## config.mk

```make
export PLATFORM = ihp-sg13g2
export DESIGN_NAME = softmax_job_sched
export DESIGN_NICKNAME = d
export VERILOG_FILES = /design/src/rtl/softmax_job_sched_pkg.sv /design/src/rtl/softmax_job_sched_desc_fifo.sv /design/src/rtl/softmax_job_sched.sv
export SDC_FILE = /design/constraint.sdc
export NUM_CORES = 1
export LEC_CHECK = 0
export BUFFER_PORTS_ARGS = -buffer_cell sg13g2_buf_4
export CAP_MARGIN = 20
export CORE_MARGIN = 25
export CORE_UTILIZATION = 63
export CTS_CLUSTER_DIAMETER = 120
export DETAILED_ROUTE_END_ITERATION = 8
export PLACE_DENSITY_LB_ADDON = 0.08
export SYNTH_ARGS = -nofsm -noshare
export SYNTH_HDL_FRONTEND = slang
export SYNTH_SLANG_ARGS = --single-unit
```

## constraint.sdc

```tcl
create_clock -name clk -period 3.8 [get_ports clk]
set_input_delay 0.19 -clock clk [delete_from_list [all_inputs] [get_ports clk]]
set_output_delay 0.19 -clock clk [all_outputs]
set_load 0.005 [all_outputs]
```

## src/rtl/softmax_job_sched_pkg.sv

```systemverilog
// Shared constants for the softmax job scheduler.
// FSM encodings and default widths.
package softmax_job_sched_pkg;

  localparam int ADDRSIZE  = 16;
  localparam int DEF_DEPTH = 4;
  localparam int DEF_TAGW  = 4;
  localparam int DEF_CNTW  = 16;
  localparam int DEF_TMO   = 1024;

  localparam logic [2:0] S_IDLE  = 3'd0;
  localparam logic [2:0] S_LOAD  = 3'd1;
  localparam logic [2:0] S_INIT  = 3'd2;
  localparam logic [2:0] S_START = 3'd3;
  localparam logic [2:0] S_BUSY  = 3'd4;
  localparam logic [2:0] S_CPL   = 3'd5;

endpackage

```

## src/rtl/softmax_job_sched_desc_fifo.sv

```systemverilog
// Descriptor FIFO: sync, extra pointer bit for full/empty, flush.
// Ports: clk, reset(active-low sync), flush, push/wdata, pop/rdata, full, empty.
module softmax_job_sched_desc_fifo
  import softmax_job_sched_pkg::*;
#(
  parameter int W     = 8,
  parameter int DEPTH = DEF_DEPTH
) (
  input  logic         clk,
  input  logic         reset,
  input  logic         flush,
  input  logic         push,
  input  logic [W-1:0] wdata,
  input  logic         pop,
  output logic [W-1:0] rdata,
  output logic         full,
  output logic         empty
);

  localparam int AW = $clog2(DEPTH);

  logic [W-1:0] mem [DEPTH];
  logic [AW:0]  wptr;
  logic [AW:0]  rptr;
  logic         do_push;
  logic         do_pop;

  assign empty = (wptr == rptr);
  assign full  = (wptr[AW] != rptr[AW]) &&
                 (wptr[AW-1:0] == rptr[AW-1:0]);
  assign rdata = mem[rptr[AW-1:0]];

  assign do_push = push && !full && !flush;
  assign do_pop  = pop && !empty;

  always_ff @(posedge clk) begin
    if (!reset) begin
      wptr <= '0;
      rptr <= '0;
    end else if (flush) begin
      wptr <= '0;
      rptr <= '0;
    end else begin
      if (do_push) wptr <= wptr + 1'b1;
      if (do_pop)  rptr <= rptr + 1'b1;
    end
  end

  always_ff @(posedge clk) begin
    if (do_push) mem[wptr[AW-1:0]] <= wdata;
  end

endmodule

```

## src/rtl/softmax_job_sched.sv

```systemverilog
// Job scheduler sequencing softmax init/start/done per descriptor.
// Ports: desc_* in, sm_* to/from core, cpl_* out, busy, jobs_done.
// Option: SOFTMAX_SCHED_TIMEOUT_EN adds a BUSY watchdog of TMO cycles.
module softmax_job_sched
  import softmax_job_sched_pkg::*;
#(
  parameter int ADDRW = ADDRSIZE,
  parameter int DEPTH = DEF_DEPTH,
  parameter int TAGW  = DEF_TAGW,
  parameter int CNTW  = DEF_CNTW,
  parameter int TMO   = DEF_TMO
) (
  input  logic             clk,
  input  logic             reset,
  input  logic             desc_valid,
  output logic             desc_ready,
  input  logic [ADDRW-1:0] desc_start,
  input  logic [ADDRW-1:0] desc_end,
  input  logic [TAGW-1:0]  desc_tag,
  input  logic             flush,
  output logic             sm_init,
  output logic             sm_start,
  output logic [ADDRW-1:0] sm_start_addr,
  output logic [ADDRW-1:0] sm_end_addr,
  input  logic             sm_done,
  output logic             cpl_valid,
  output logic [TAGW-1:0]  cpl_tag,
  output logic             cpl_err,
  output logic             busy,
  output logic [CNTW-1:0]  jobs_done
);

  localparam int DW = 2 * ADDRW + TAGW;

  logic [2:0]       state;
  logic [ADDRW-1:0] job_start;
  logic [ADDRW-1:0] job_end;
  logic [TAGW-1:0]  job_tag;
  logic             job_err;
  logic             done_q;
  logic             done_rise;
  logic             tmo_hit;

  logic [DW-1:0]    f_wdata;
  logic [DW-1:0]    f_rdata;
  logic             f_full;
  logic             f_empty;
  logic             f_pop;

  assign f_wdata = {desc_start, desc_end, desc_tag};
  assign f_pop   = (state == S_IDLE) && !f_empty;

  softmax_job_sched_desc_fifo #(
    .W     (DW),
    .DEPTH (DEPTH)
  ) u_fifo (
    .clk   (clk),
    .reset (reset),
    .flush (flush),
    .push  (desc_valid),
    .wdata (f_wdata),
    .pop   (f_pop),
    .rdata (f_rdata),
    .full  (f_full),
    .empty (f_empty)
  );

  // Only a fresh 0->1 transition counts; a level left high
  // by the previous job is ignored.
  assign done_rise = sm_done && !done_q;

`ifdef SOFTMAX_SCHED_TIMEOUT_EN
  localparam int TW = $clog2(TMO + 1);

  logic [TW-1:0] tmo_cnt;

  always_ff @(posedge clk) begin
    if (!reset) begin
      tmo_cnt <= '0;
    end else if (state == S_BUSY) begin
      tmo_cnt <= tmo_cnt + TW'(1);
    end else begin
      tmo_cnt <= '0;
    end
  end

  assign tmo_hit = (state == S_BUSY) &&
                   (tmo_cnt == TW'(TMO - 1));
`else
  // No watchdog: BUSY waits for the core indefinitely.
  assign tmo_hit = 1'b0 && (TMO != 0);
`endif

  always_ff @(posedge clk) begin
    if (!reset) begin
      state     <= S_IDLE;
      job_start <= '0;
      job_end   <= '0;
      job_tag   <= '0;
      job_err   <= 1'b0;
      done_q    <= 1'b0;
      jobs_done <= '0;
    end else begin
      done_q <= sm_done;
      unique case (state)
        S_IDLE: begin
          if (!f_empty) begin
            {job_start, job_end, job_tag} <= f_rdata;
            job_err <= 1'b0;
            state   <= S_LOAD;
          end
        end
        S_LOAD: begin
          if (job_end < job_start) begin
            job_err <= 1'b1;
            state   <= S_CPL;
          end else begin
            state <= S_INIT;
          end
        end
        S_INIT:  state <= S_START;
        S_START: state <= S_BUSY;
        S_BUSY: begin
          if (done_rise) begin
            state <= S_CPL;
          end else if (tmo_hit) begin
            job_err <= 1'b1;
            state   <= S_CPL;
          end
        end
        S_CPL: begin
          if (!job_err) jobs_done <= jobs_done + CNTW'(1);
          state <= S_IDLE;
        end
        default: state <= S_IDLE;
      endcase
    end
  end

  assign desc_ready    = !f_full;
  assign sm_init       = (state == S_INIT);
  assign sm_start      = (state == S_START);
  assign sm_start_addr = job_start;
  assign sm_end_addr   = job_end;
  assign cpl_valid     = (state == S_CPL);
  assign cpl_tag       = cpl_valid ? job_tag : '0;
  assign cpl_err       = cpl_valid && job_err;
  assign busy          = (state != S_IDLE) || !f_empty;

endmodule

```

==> summary.txt, run 1 <==
Layout
  • Share of post-route cells with drive strength above 1: 13.2%
  • Antenna diode count: 0
  • Final #Nets: 1069
  • Area Growth Syn to Fin: 22.3%
  • Post-layout instance area: 21600 sq um

Clock network
  • Worst-path clk slew: 0.03 ns
  • Hold_buf cts: 0
  • Root Driver: buf_8
  • Skew-Pair Late Insertion Delay: 0.30 ns
  • Clock sink total: 207
  • CTS buffer count: 31
  • H-tree Lvls: 2
  • Clk buf depth: 3
  • CTS tree: built
  • Post-CTS resize count: 0
  • Setup bufs post-CTS: 0

Worst setup path
  • Req. time, crit path: 3.97 ns
  • R2R depth: 7
  • CP peak stage delay: 0.58 ns
  • R2R Setup Slk: 1.60 ns
  • Crit-path cells: xor2_1, or3_2, nand2_2, nor4_1, buf_2, buf_1, mux2_1
  • Worst Setup SP: u_fifo.rptr[0]
  • Setup crit end kind: register
  • Critical path's top delay family: simple AND/OR/NAND/NOR gates
  • Crit path DAT: 2.37 ns
  • Crit path max fanout: 8
  • RR Startpoint: u_fifo.rptr[0]
  • FF-to-FF End: u_fifo.mem[0][6]
  • WP buf/inv: 2
  • Critical Path Slowest Stage Cell: nor4_1
  • Kind of critical path: register to register
  • Crit path launch type: register

Floorplanning
  • # IOs: 99
  • Die W: 217 microns
  • DIE HEIGHT: 217 microns
  • Tap cells: 0
  • Core Footprint: 27100 sq um
  • FP Rows: 43
  • Die ar.: 47200 sq um
  • Initial Utilization: 65.1%

STA
  • Final WS setup: 1.60 ns
  • Worst slew margin: 62.0%
  • Slew @ Worst Pin: 0.953 ns
  • Fin. max-slew vios: 0
  • Crit share post-route: 57.9%
  • Tmin final: 2.20 ns
  • Setup repair after global routing missed its margin: no
  • Final Hold Fails: 0
  • Fin Clk Skew: 0.00752 ns
  • Final setup violation count: 0
  • TNS Setup: 0 ns
  • Fmax achieved: 0.454 GHz
  • Max-fanout violation count: 0
  • Hold slack: 0.0436 ns

GRT
  • Gr usage total: 8.46%
  • Vias in the first global route: 6356
  • GRT overflow: 0
  • Pin count of the biggest net entering global routing: 9
  • First-pass GRT wire length: 46800 microns
  • Initial antenna violation count: 0

Power
  • Pleak: 514 nW
  • Cell Pwr Density: 276 nW/um^2
  • Power, Total: 5.95 mW
  • Worst VDD drop: 4890 uV

Place
  • Dpl ws: 1.61 ns
  • Gpl congestion: 0.529
  • PortBufs: 98
  • Post-place instance area: 20200 sq um
  • Dpl hpwl: 23600 microns

Min path
  • Hold endpoint: done_q
  • Hold path startpoint: sm_done
  • Worst Hold Class: input port to register
  • Hold Path Cell Cnt: 2

Route
  • Routed Antenna Nets: 0
  • DRT Pass-1 Iters: 4
  • Vias: 5823
  • # DRC: 0
  • DR vias/cell: 5.66
  • Routed WL: 30500 microns
  • DR iter-0 viols: 291
  • Avg WL per Cell: 29.7 microns

Synth
  • Cells after synthesis: 691
  • Synth warn: 1
  • Post-Syn Area per Cell: 25.5 sq um
  • Yosys cell types: 31
  • Mapped Area: 17600 sq um
  • Register area share after synthesis: 57.5%
  • #FFs+latches synth: 207

Run status
  • Status: finished clean

Job
  • Max-cap violations: 0
[cell families (layout without fill, tap and decap cells)]
| family | count (synthesis) | count (layout) | synth area share, % |
|---|---|---|---|
| buffers and inverters | 59 | 191 | 4.48 |
| XOR/XNOR | 33 | 33 | 2.72 |
| multiplexers | 210 | 210 | 25.7 |
| flip-flops | 207 | 207 | 57.5 |
| AND/OR/NAND/NOR | 156 | 156 | 8.06 |
| other | 1 | 207 | 0.0412 |
| AO/OA/AOI/OAI | 25 | 25 | 1.47 |
[worst max-delay path by stage]
stage,end,slack [ns],cells past startpoint
6_report,u_fifo.mem[0][6],1.60,7
5_1_grt,u_fifo.mem[1][10],1.46,6
4_1_cts,u_fifo.mem[1][26],1.60,6
3_5_place_dp,u_fifo.mem[1][26],1.61,6
3_3_place_gp,u_fifo.mem[1][11],1.65,6
2_1_floorplan,jobs_done[15],2.56,9
[layout make-up]
class | instances | area [sq um]
inverter | 13 | 70.8
clock buffer | 33 | 1390
sequential | 207 | 10100
fill | 978 | 5520
clock inverter | 1 | 5.44
multi-input combinational | 424 | 6690
timing repair buffer | 144 | 1760
tie | 207 | 1500
[cells in the mapped netlist]
master	n	area (sq um)
nor3_2	1	16.3
buf_4	7	102
buf_1	15	109
o21ai_1	14	127
nor2_1	15	109
a21oi_1	4	36.3
nand3b_1	2	25.4
or3_2	1	14.5
nand3_1	10	90.7
nor2b_1	10	90.7
mux2_1	174	3160
nand2_1	22	160
buf_8	20	472
tiehi	1	7.26
xnor2_1	16	232
dfrbpq_1	207	10100
a21o_1	3	38.1
buf_2	4	36.3
and2_1	58	526
nor3_1	4	36.3
nor4_2	1	21.8
xor2_1	17	247
mux4_1	36	1370
nor4_1	5	54.4
a221oi_1	4	58.1
and3_1	3	38.1
nand2b_1	15	136
nand2_2	1	10.9
inv_1	13	70.8
and4_1	1	14.5
nand4_1	7	76.2
[through the flow]
stage	util, %	cells
global route	79.6	1029
floorplan	-	897
global placement	74.5	995
finish	79.6	1029
CTS	79.6	1029
detailed placement	74.5	995
[state kept, by name (all words and copies together), names as in the netlist]
register	flops
done_q	1
job_err	1
job_tag	4
jobs_done	16
sm_end_addr	16
sm_start_addr	16
state	3
u_fifo.mem	144
u_fifo.rptr	3
u_fifo.wptr	3
[cells in the final DEF, fill, tap and decap left out]
cell type	n
nand3b_1	2
nor4_1	5
nor2_1	15
nand2_1	22
nand3_1	10
nand2b_1	15
xnor2_1	16
buf_16	28
nor3_2	1
xor2_1	17
buf_4	98
and4_1	1
a21oi_1	4
buf_1	45
nor3_1	4
nor4_2	1
mux4_1	36
or3_2	1
tiehi	207
dfrbpq_1	207
and2_1	58
mux2_1	174
inv_1	14
and3_1	3
buf_8	5
nand2_2	1
a221oi_1	4
nor2b_1	10
nand4_1	7
buf_2	1
a21o_1	3
o21ai_1	14
[power by group]
part / switching, mW / total (mW) / internal, mW
clock network: 0.612 / 1.77 / 1.16
logic: 0.282 / 0.707 / 0.425
registers: 0.136 / 3.47 / 3.34
[worst reg2reg max path, stage delays in order, from the launching register on]
cell	delay (ns)
dfrbpq_1	0.33
xor2_1	0.19
or3_2	0.14
nand2_2	0.08
nor4_1	0.58
buf_2	0.32
buf_1	0.23
mux2_1	0.21
[metal layers]
| metal | part of all wire (%) | up-vias | track usage [%] | wire (microns) |
|---|---|---|---|---|
| Metal5 | 0 | - | 0 | 0 |
| Metal4 | 1.3 | 0 | 0.0367 | 396 |
| Metal3 | 43 | 69 | 13.0 | 13000 |
| Metal2 | 56 | 2632 | 21.7 | 17100 |
| Metal1 | - | 3122 | - | - |
(Power assumes the default switching activity.)
==> run 2, diff against run 1 <==
--- a/config.mk
+++ b/config.mk
@@ -8,7 +8,7 @@
 export BUFFER_PORTS_ARGS = -buffer_cell sg13g2_buf_4
 export CAP_MARGIN = 20
 export CORE_MARGIN = 25
-export CORE_UTILIZATION = 63
+export CORE_UTILIZATION = 59
 export CTS_CLUSTER_DIAMETER = 120
 export DETAILED_ROUTE_END_ITERATION = 8
 export PLACE_DENSITY_LB_ADDON = 0.08
==> constraint.sdc (replaced) <==
create_clock -name clk -period 2.05 [get_ports clk]
set_input_delay 0.1025 -clock clk [delete_from_list [all_inputs] [get_ports clk]]
set_output_delay 0.1025 -clock clk [all_outputs]
set_load 0.005 [all_outputs]
==> run 2 against run 1 <==
  * Die area up 5.2%
  * Maximum frequency up 24%
  * Combinational power up 95%
  * Cell area up 3.1%
  * Final cell count up 4.4%
  * Via count up 4.2%
  * Non-clock buffer count up 45
  * Clock power up 87%
  * First-iteration DRC count down 5.2%
  * Register-to-register slack worse by 1.3 ns
  * Hold slack worse by 0.021 ns
  * Utilization down 3.8 points
==> summary.txt, run 2 (synthesis gave the netlist of run 1 again) <==
Place
  • PortBufs: 98
  • Dpl hpwl: 24400 microns
  • Gpl congestion: 0.514
  • Placed Cells: 1004

Floorplanning
  • Die ar.: 49700 sq um
  • Tap cells: 0
  • FP Rows: 45
  • DIE HEIGHT: 223 microns
  • # IOs: 99
  • Core Footprint: 29300 sq um
  • Initial Utilization: 60.1%
  • Die W: 223 microns

GRT
  • GRT overflow: 0
  • First-pass GRT wire length: 48600 microns
  • Vias in the first global route: 6675
  • Gr usage total: 8.55%
  • Pin count of the biggest net entering global routing: 9
  • Initial antenna violation count: 0

Min path
  • Hold endpoint: u_fifo.mem[1][4]
  • Worst Hold Class: input port to register
  • Hold path startpoint: desc_end[0]
  • Hold Path Cell Cnt: 2

Worst setup path
  • FF-to-FF End: u_fifo.mem[3][13]
  • RR Startpoint: u_fifo.rptr[0]
  • R2R Setup Slk: 0.27 ns
  • R2R depth: 7
  • Req. time, crit path: 2.23 ns
  • Crit path DAT: 1.96 ns
  • Crit path launch type: register
  • Setup crit end kind: register
  • Crit path max fanout: 8
  • Kind of critical path: register to register
  • Worst Setup SP: u_fifo.rptr[0]

Clock network
  • Worst-path clk slew: 0.03 ns
  • H-tree Lvls: 2
  • Clk buf depth: 3
  • Root Driver: buf_8
  • Skew-Pair Late Insertion Delay: 0.31 ns
  • Clock sink total: 207
  • Post-CTS resize count: 0
  • CTS tree: built
  • CTS buffer count: 31

STA
  • Setup repair after global routing missed its margin: no
  • Worst slew margin: 81.9%
  • Slew @ Worst Pin: 0.455 ns
  • Fin Clk Skew: 0.0140 ns
  • Max-fanout violation count: 0
  • Fin. max-slew vios: 0
  • TNS Setup: 0 ns
  • Crit share post-route: 86.9%
  • Final Hold Fails: 0
  • Fmax achieved: 0.562 GHz
  • Final setup violation count: 0
  • Tmin final: 1.78 ns

Power
  • Pleak: 624 nW
  • Worst VDD drop: 15100 uV
  • Switching power: 1.96 mW
  • Clock network power share: 29.7%
  • Cell Pwr Density: 501 nW/um^2
  • Switching Fraction: 17.6%
  • Int Pwr: 9.17 mW
  • Sequential Power Share: 57.9%
  • Combinational Power Share: 12.4%

Route
  • Avg WL per Cell: 29.7 microns
  • Vias: 6065
  • Routed WL: 31900 microns
  • DRT Pass-1 Iters: 4
  • # DRC: 0
  • DR iter-0 viols: 276
  • DR vias/cell: 5.65
  • Routed Antenna Nets: 0

Layout
  • Area Growth Syn to Fin: 26.1%
  • Final #Nets: 1114
  • Highest-count cells in the layout ignoring fill and taps: 207 x dfrbpq_1, 207 x tiehi, 174 x mux2_1
  • Share of post-route cells with drive strength above 1: 13.3%
  • Max reg flops: 144
  • Fin cells: 1074
  • Antenna diode count: 0

Job
  • Max-cap violations: 0

Run status
  • Status: finished clean
-- run 2: changes by cell type in the layout (fill, tap and decap cells not counted), sizes merged --
cell,change
buf,+9
dlygate4sd3,+36
-- run 2: stage by stage --
step / total power, mW / util [%] / setup WS (ns) / cell area (sq um) / hold slack (ns)
6_report: 11.1 / 75.8 / 0.269 / 22200 / 0.0225
5_1_grt: 11.4 / 75.8 / 0.153 / 22200 / 0.00433
4_1_cts: 11.1 / 75.6 / 0.275 / 22200 / 0.00290
3_5_place_dp: 7.81 / 69.0 / 0.290 / 20200 / 0.261
3_3_place_gp: 7.75 / 69.0 / 0.356 / 20200 / 0.262
2_1_floorplan: 7.38 / - / 0.811 / 19100 / 0.189
-- run 2: critical path: stages, from the launching register on --
cell	delay (ns)
dfrbpq_1	0.33
xor2_1	0.18
or3_2	0.13
and3_1	0.14
nand3_1	0.28
buf_2	0.24
buf_2	0.19
mux2_1	0.16
-- run 2: power groups by stage --
stage	Sequential (mW)	Clock [mW]	Combinational (mW)
floorplan	6.37	0	1.01
global placement	6.46	0	1.29
detailed placement	6.49	0	1.32
CTS	6.44	3.32	1.38
global route	6.48	3.46	1.50
finish	6.44	3.31	1.38
-- run 2: how the worst max path moves through the flow --
stage	cells past startpoint	to	slack [ns]
after global placement	7	u_fifo.mem[3][13]	0.36
final	7	u_fifo.mem[3][13]	0.27
after detailed placement	7	u_fifo.mem[0][33]	0.29
after global routing	7	u_fifo.mem[1][27]	0.15
after CTS	7	u_fifo.mem[0][33]	0.28
after floorplan	9	jobs_done[15]	0.81
-- run 2: what timing repair did --
action	4_1_cts	5_1_grt
setup buffers	0	0
setup endpoints to repair	0	0
hold endpoints to repair	85	5
hold buffers	33	3
-- run 2: layer usage --
| metal | track usage [%] | up-vias | wire length (microns) |
|---|---|---|---|
| Metal4 | 0.242 | 0 | 598 |
| Metal3 | 13.1 | 89 | 13600 |
| Metal1 | - | 3224 | - |
| Metal5 | 0 | - | 0 |
| Metal2 | 21.8 | 2752 | 17700 |
-- run 2: final cells by class --
| type | count | area [sq um] |
|---|---|---|
| fill | 1115 | 7090 |
| clock inverter | 1 | 5.44 |
| multi-input combinational | 424 | 6690 |
| tie | 207 | 1500 |
| sequential | 207 | 10100 |
| inverter | 13 | 70.8 |
| clock buffer | 33 | 1390 |
| timing repair buffer | 189 | 2420 |
==> run 3, diff against run 2 <==
--- a/config.mk
+++ b/config.mk
@@ -5,6 +5,7 @@
 export SDC_FILE = /design/constraint.sdc
 export NUM_CORES = 1
 export LEC_CHECK = 0
+export ABC_AREA = 0
 export BUFFER_PORTS_ARGS = -buffer_cell sg13g2_buf_4
 export CAP_MARGIN = 20
 export CORE_MARGIN = 25
==> constraint.sdc (replaced) <==
create_clock -name clk -period 2 [get_ports clk]
set_input_delay 0.1 -clock clk [delete_from_list [all_inputs] [get_ports clk]]
set_output_delay 0.1 -clock clk [all_outputs]
set_load 0.005 [all_outputs]
==> run 3 against run 2 <==
  * Die area unchanged
  * Routed wire length decreased by 1.4%
  * Critical path depth stayed put
  * Critical endpoint is now sm_start_addr[8]
  * Total power grew 2.3%
  * Largest cell class unchanged
  * Maximum frequency is 7.5% higher
  * Largest power group unchanged
  * Final cell count hardly changed
==> summary.txt, run 3 (synthesis gave the netlist of run 1 again) <==
Clock network
  • Hold_buf cts: 33
  • Clock sink total: 207
  • Root Driver: buf_8
  • Clk buf depth: 3
  • Worst-path clk slew: 0.03 ns
  • CTS buffer count: 31
  • Setup bufs post-CTS: 0
  • H-tree Lvls: 2
  • Skew-Pair Late Insertion Delay: 0.30 ns
  • CTS tree: built
  • Post-CTS resize count: 0

Floorplanning
  • Tap cells: 0
  • Initial Utilization: 60.1%
  • Die ar.: 49700 sq um
  • FP Rows: 45
  • Core Footprint: 29300 sq um
  • DIE HEIGHT: 223 microns
  • # IOs: 99
  • Die W: 223 microns

Place
  • PortBufs: 98
  • Dpl hpwl: 24500 microns
  • Placed Cells: 1005
  • Gpl congestion: 0.515
  • Post-place instance area: 20200 sq um

Power
  • Cell Pwr Density: 512 nW/um^2
  • Power, Total: 11.4 mW
  • Worst VDD drop: 6610 uV
  • Pleak: 625 nW

Route
  • # DRC: 0
  • DR iter-0 viols: 252
  • Routed WL: 31500 microns
  • Vias: 6028
  • Avg WL per Cell: 29.3 microns
  • Routed length on Metal2: 17300 microns
  • Routed Antenna Nets: 0
  • DRT Pass-1 Iters: 4
  • Metal4 WL: 489 microns
  • DR vias/cell: 5.61
  • Metal3 routed WL: 13700 microns

Layout
  • Antenna diode count: 0
  • Highest-count cells in the layout ignoring fill and taps: 207 x dfrbpq_1, 207 x tiehi, 174 x mux2_1
  • Finished Core Util: 75.8%
  • Final #Nets: 1115
  • Share of post-route cells with drive strength above 1: 13.0%
  • Max reg flops: 144
  • Area Growth Syn to Fin: 26.1%
  • Post-layout instance area: 22200 sq um
  • Fin cells: 1075

STA
  • Setup repair after global routing missed its margin: no
  • Tmin final: 1.66 ns
  • Fmax achieved: 0.604 GHz
  • Worst slew margin: 81.6%
  • Fin. max-slew vios: 0
  • TNS Setup: 0 ns
  • Slew @ Worst Pin: 0.462 ns
  • Max-fanout violation count: 0
  • Crit share post-route: 82.8%
  • Final Hold Fails: 0
  • Final setup violation count: 0
  • Fin Clk Skew: 0.00826 ns

Worst setup path
  • RR Startpoint: u_fifo.rptr[0]
  • Kind of critical path: register to register
  • R2R Setup Slk: 0.34 ns
  • Crit path DAT: 1.84 ns
  • Crit path max fanout: 8
  • Req. time, crit path: 2.18 ns
  • Crit path launch type: register
  • FF-to-FF End: sm_start_addr[8]
  • R2R depth: 7
  • Setup crit end kind: register

GRT
  • Initial antenna violation count: 0
  • GRT overflow: 0
  • Pin count of the biggest net entering global routing: 9
  • Vias in the first global route: 6664
  • First-pass GRT wire length: 48600 microns
  • Gr usage total: 8.56%

Min path
  • Hold Path Cell Cnt: 2
  • Worst Hold Class: input port to register
  • Hold endpoint: u_fifo.mem[2][4]
  • Hold path startpoint: desc_end[0]

Run status
  • Status: finished clean

Job
  • Max-cap violations: 0
[run 3: cell types whose count changed in the layout (fill, tap and decap cells not counted), sizes merged]
cell	before	now
buf	186	187
[run 3: final cells by class]
class                      instances  area [sq um]
sequential                       207         10100
clock buffer                      33          1390
multi-input combinational        424          6690
timing repair buffer             190          2430
tie                              207          1500
inverter                          13          70.8
clock inverter                     1          5.44
fill                            1112          7090
[run 3: per-layer routing]
metal	GRT usage [%]	up-vias	share of wire [%]
Metal1	-	3209	-
Metal2	21.5	2736	55
Metal3	13.4	83	44
Metal4	0.251	0	1.6
Metal5	0	-	0
[run 3: power breakdown]
part           internal [mW]  total, mW  switching, mW
sequential              6.34       6.60          0.257
combinational          0.851       1.41          0.560
clock                   2.21       3.38           1.17
total                   9.40       11.4           1.99
[run 3: worst max path at each step]
| stage | startpoint | end | slack (ns) | cells after the start |
|---|---|---|---|---|
| after floorplan | state[1] | jobs_done[15] | 0.76 | 9 |
| after global placement | u_fifo.rptr[0] | sm_start_addr[10] | 0.42 | 7 |
| after detailed placement | u_fifo.rptr[0] | sm_start_addr[8] | 0.38 | 7 |
| after CTS | u_fifo.rptr[0] | sm_start_addr[8] | 0.36 | 7 |
| after global routing | u_fifo.rptr[0] | sm_start_addr[8] | 0.22 | 7 |
| final | u_fifo.rptr[0] | sm_start_addr[8] | 0.34 | 7 |
[run 3: stage by stage]
step                      hold slack [ns]  worst slack [ns]
final                              0.0187             0.344
after global routing              0.00350             0.222
after CTS                         0.00192             0.359
after detailed placement            0.262             0.377
after global placement              0.261             0.420
after floorplan                     0.187             0.761
[run 3: critical path, cell delays in order (launching register included)]
cell and delay (ns):
dfrbpq_1 0.29, xor2_1 0.18, nor3_1 0.11, nor4_2 0.12, buf_1 0.18, buf_1 0.33
mux2_1 0.23, and2_1 0.08
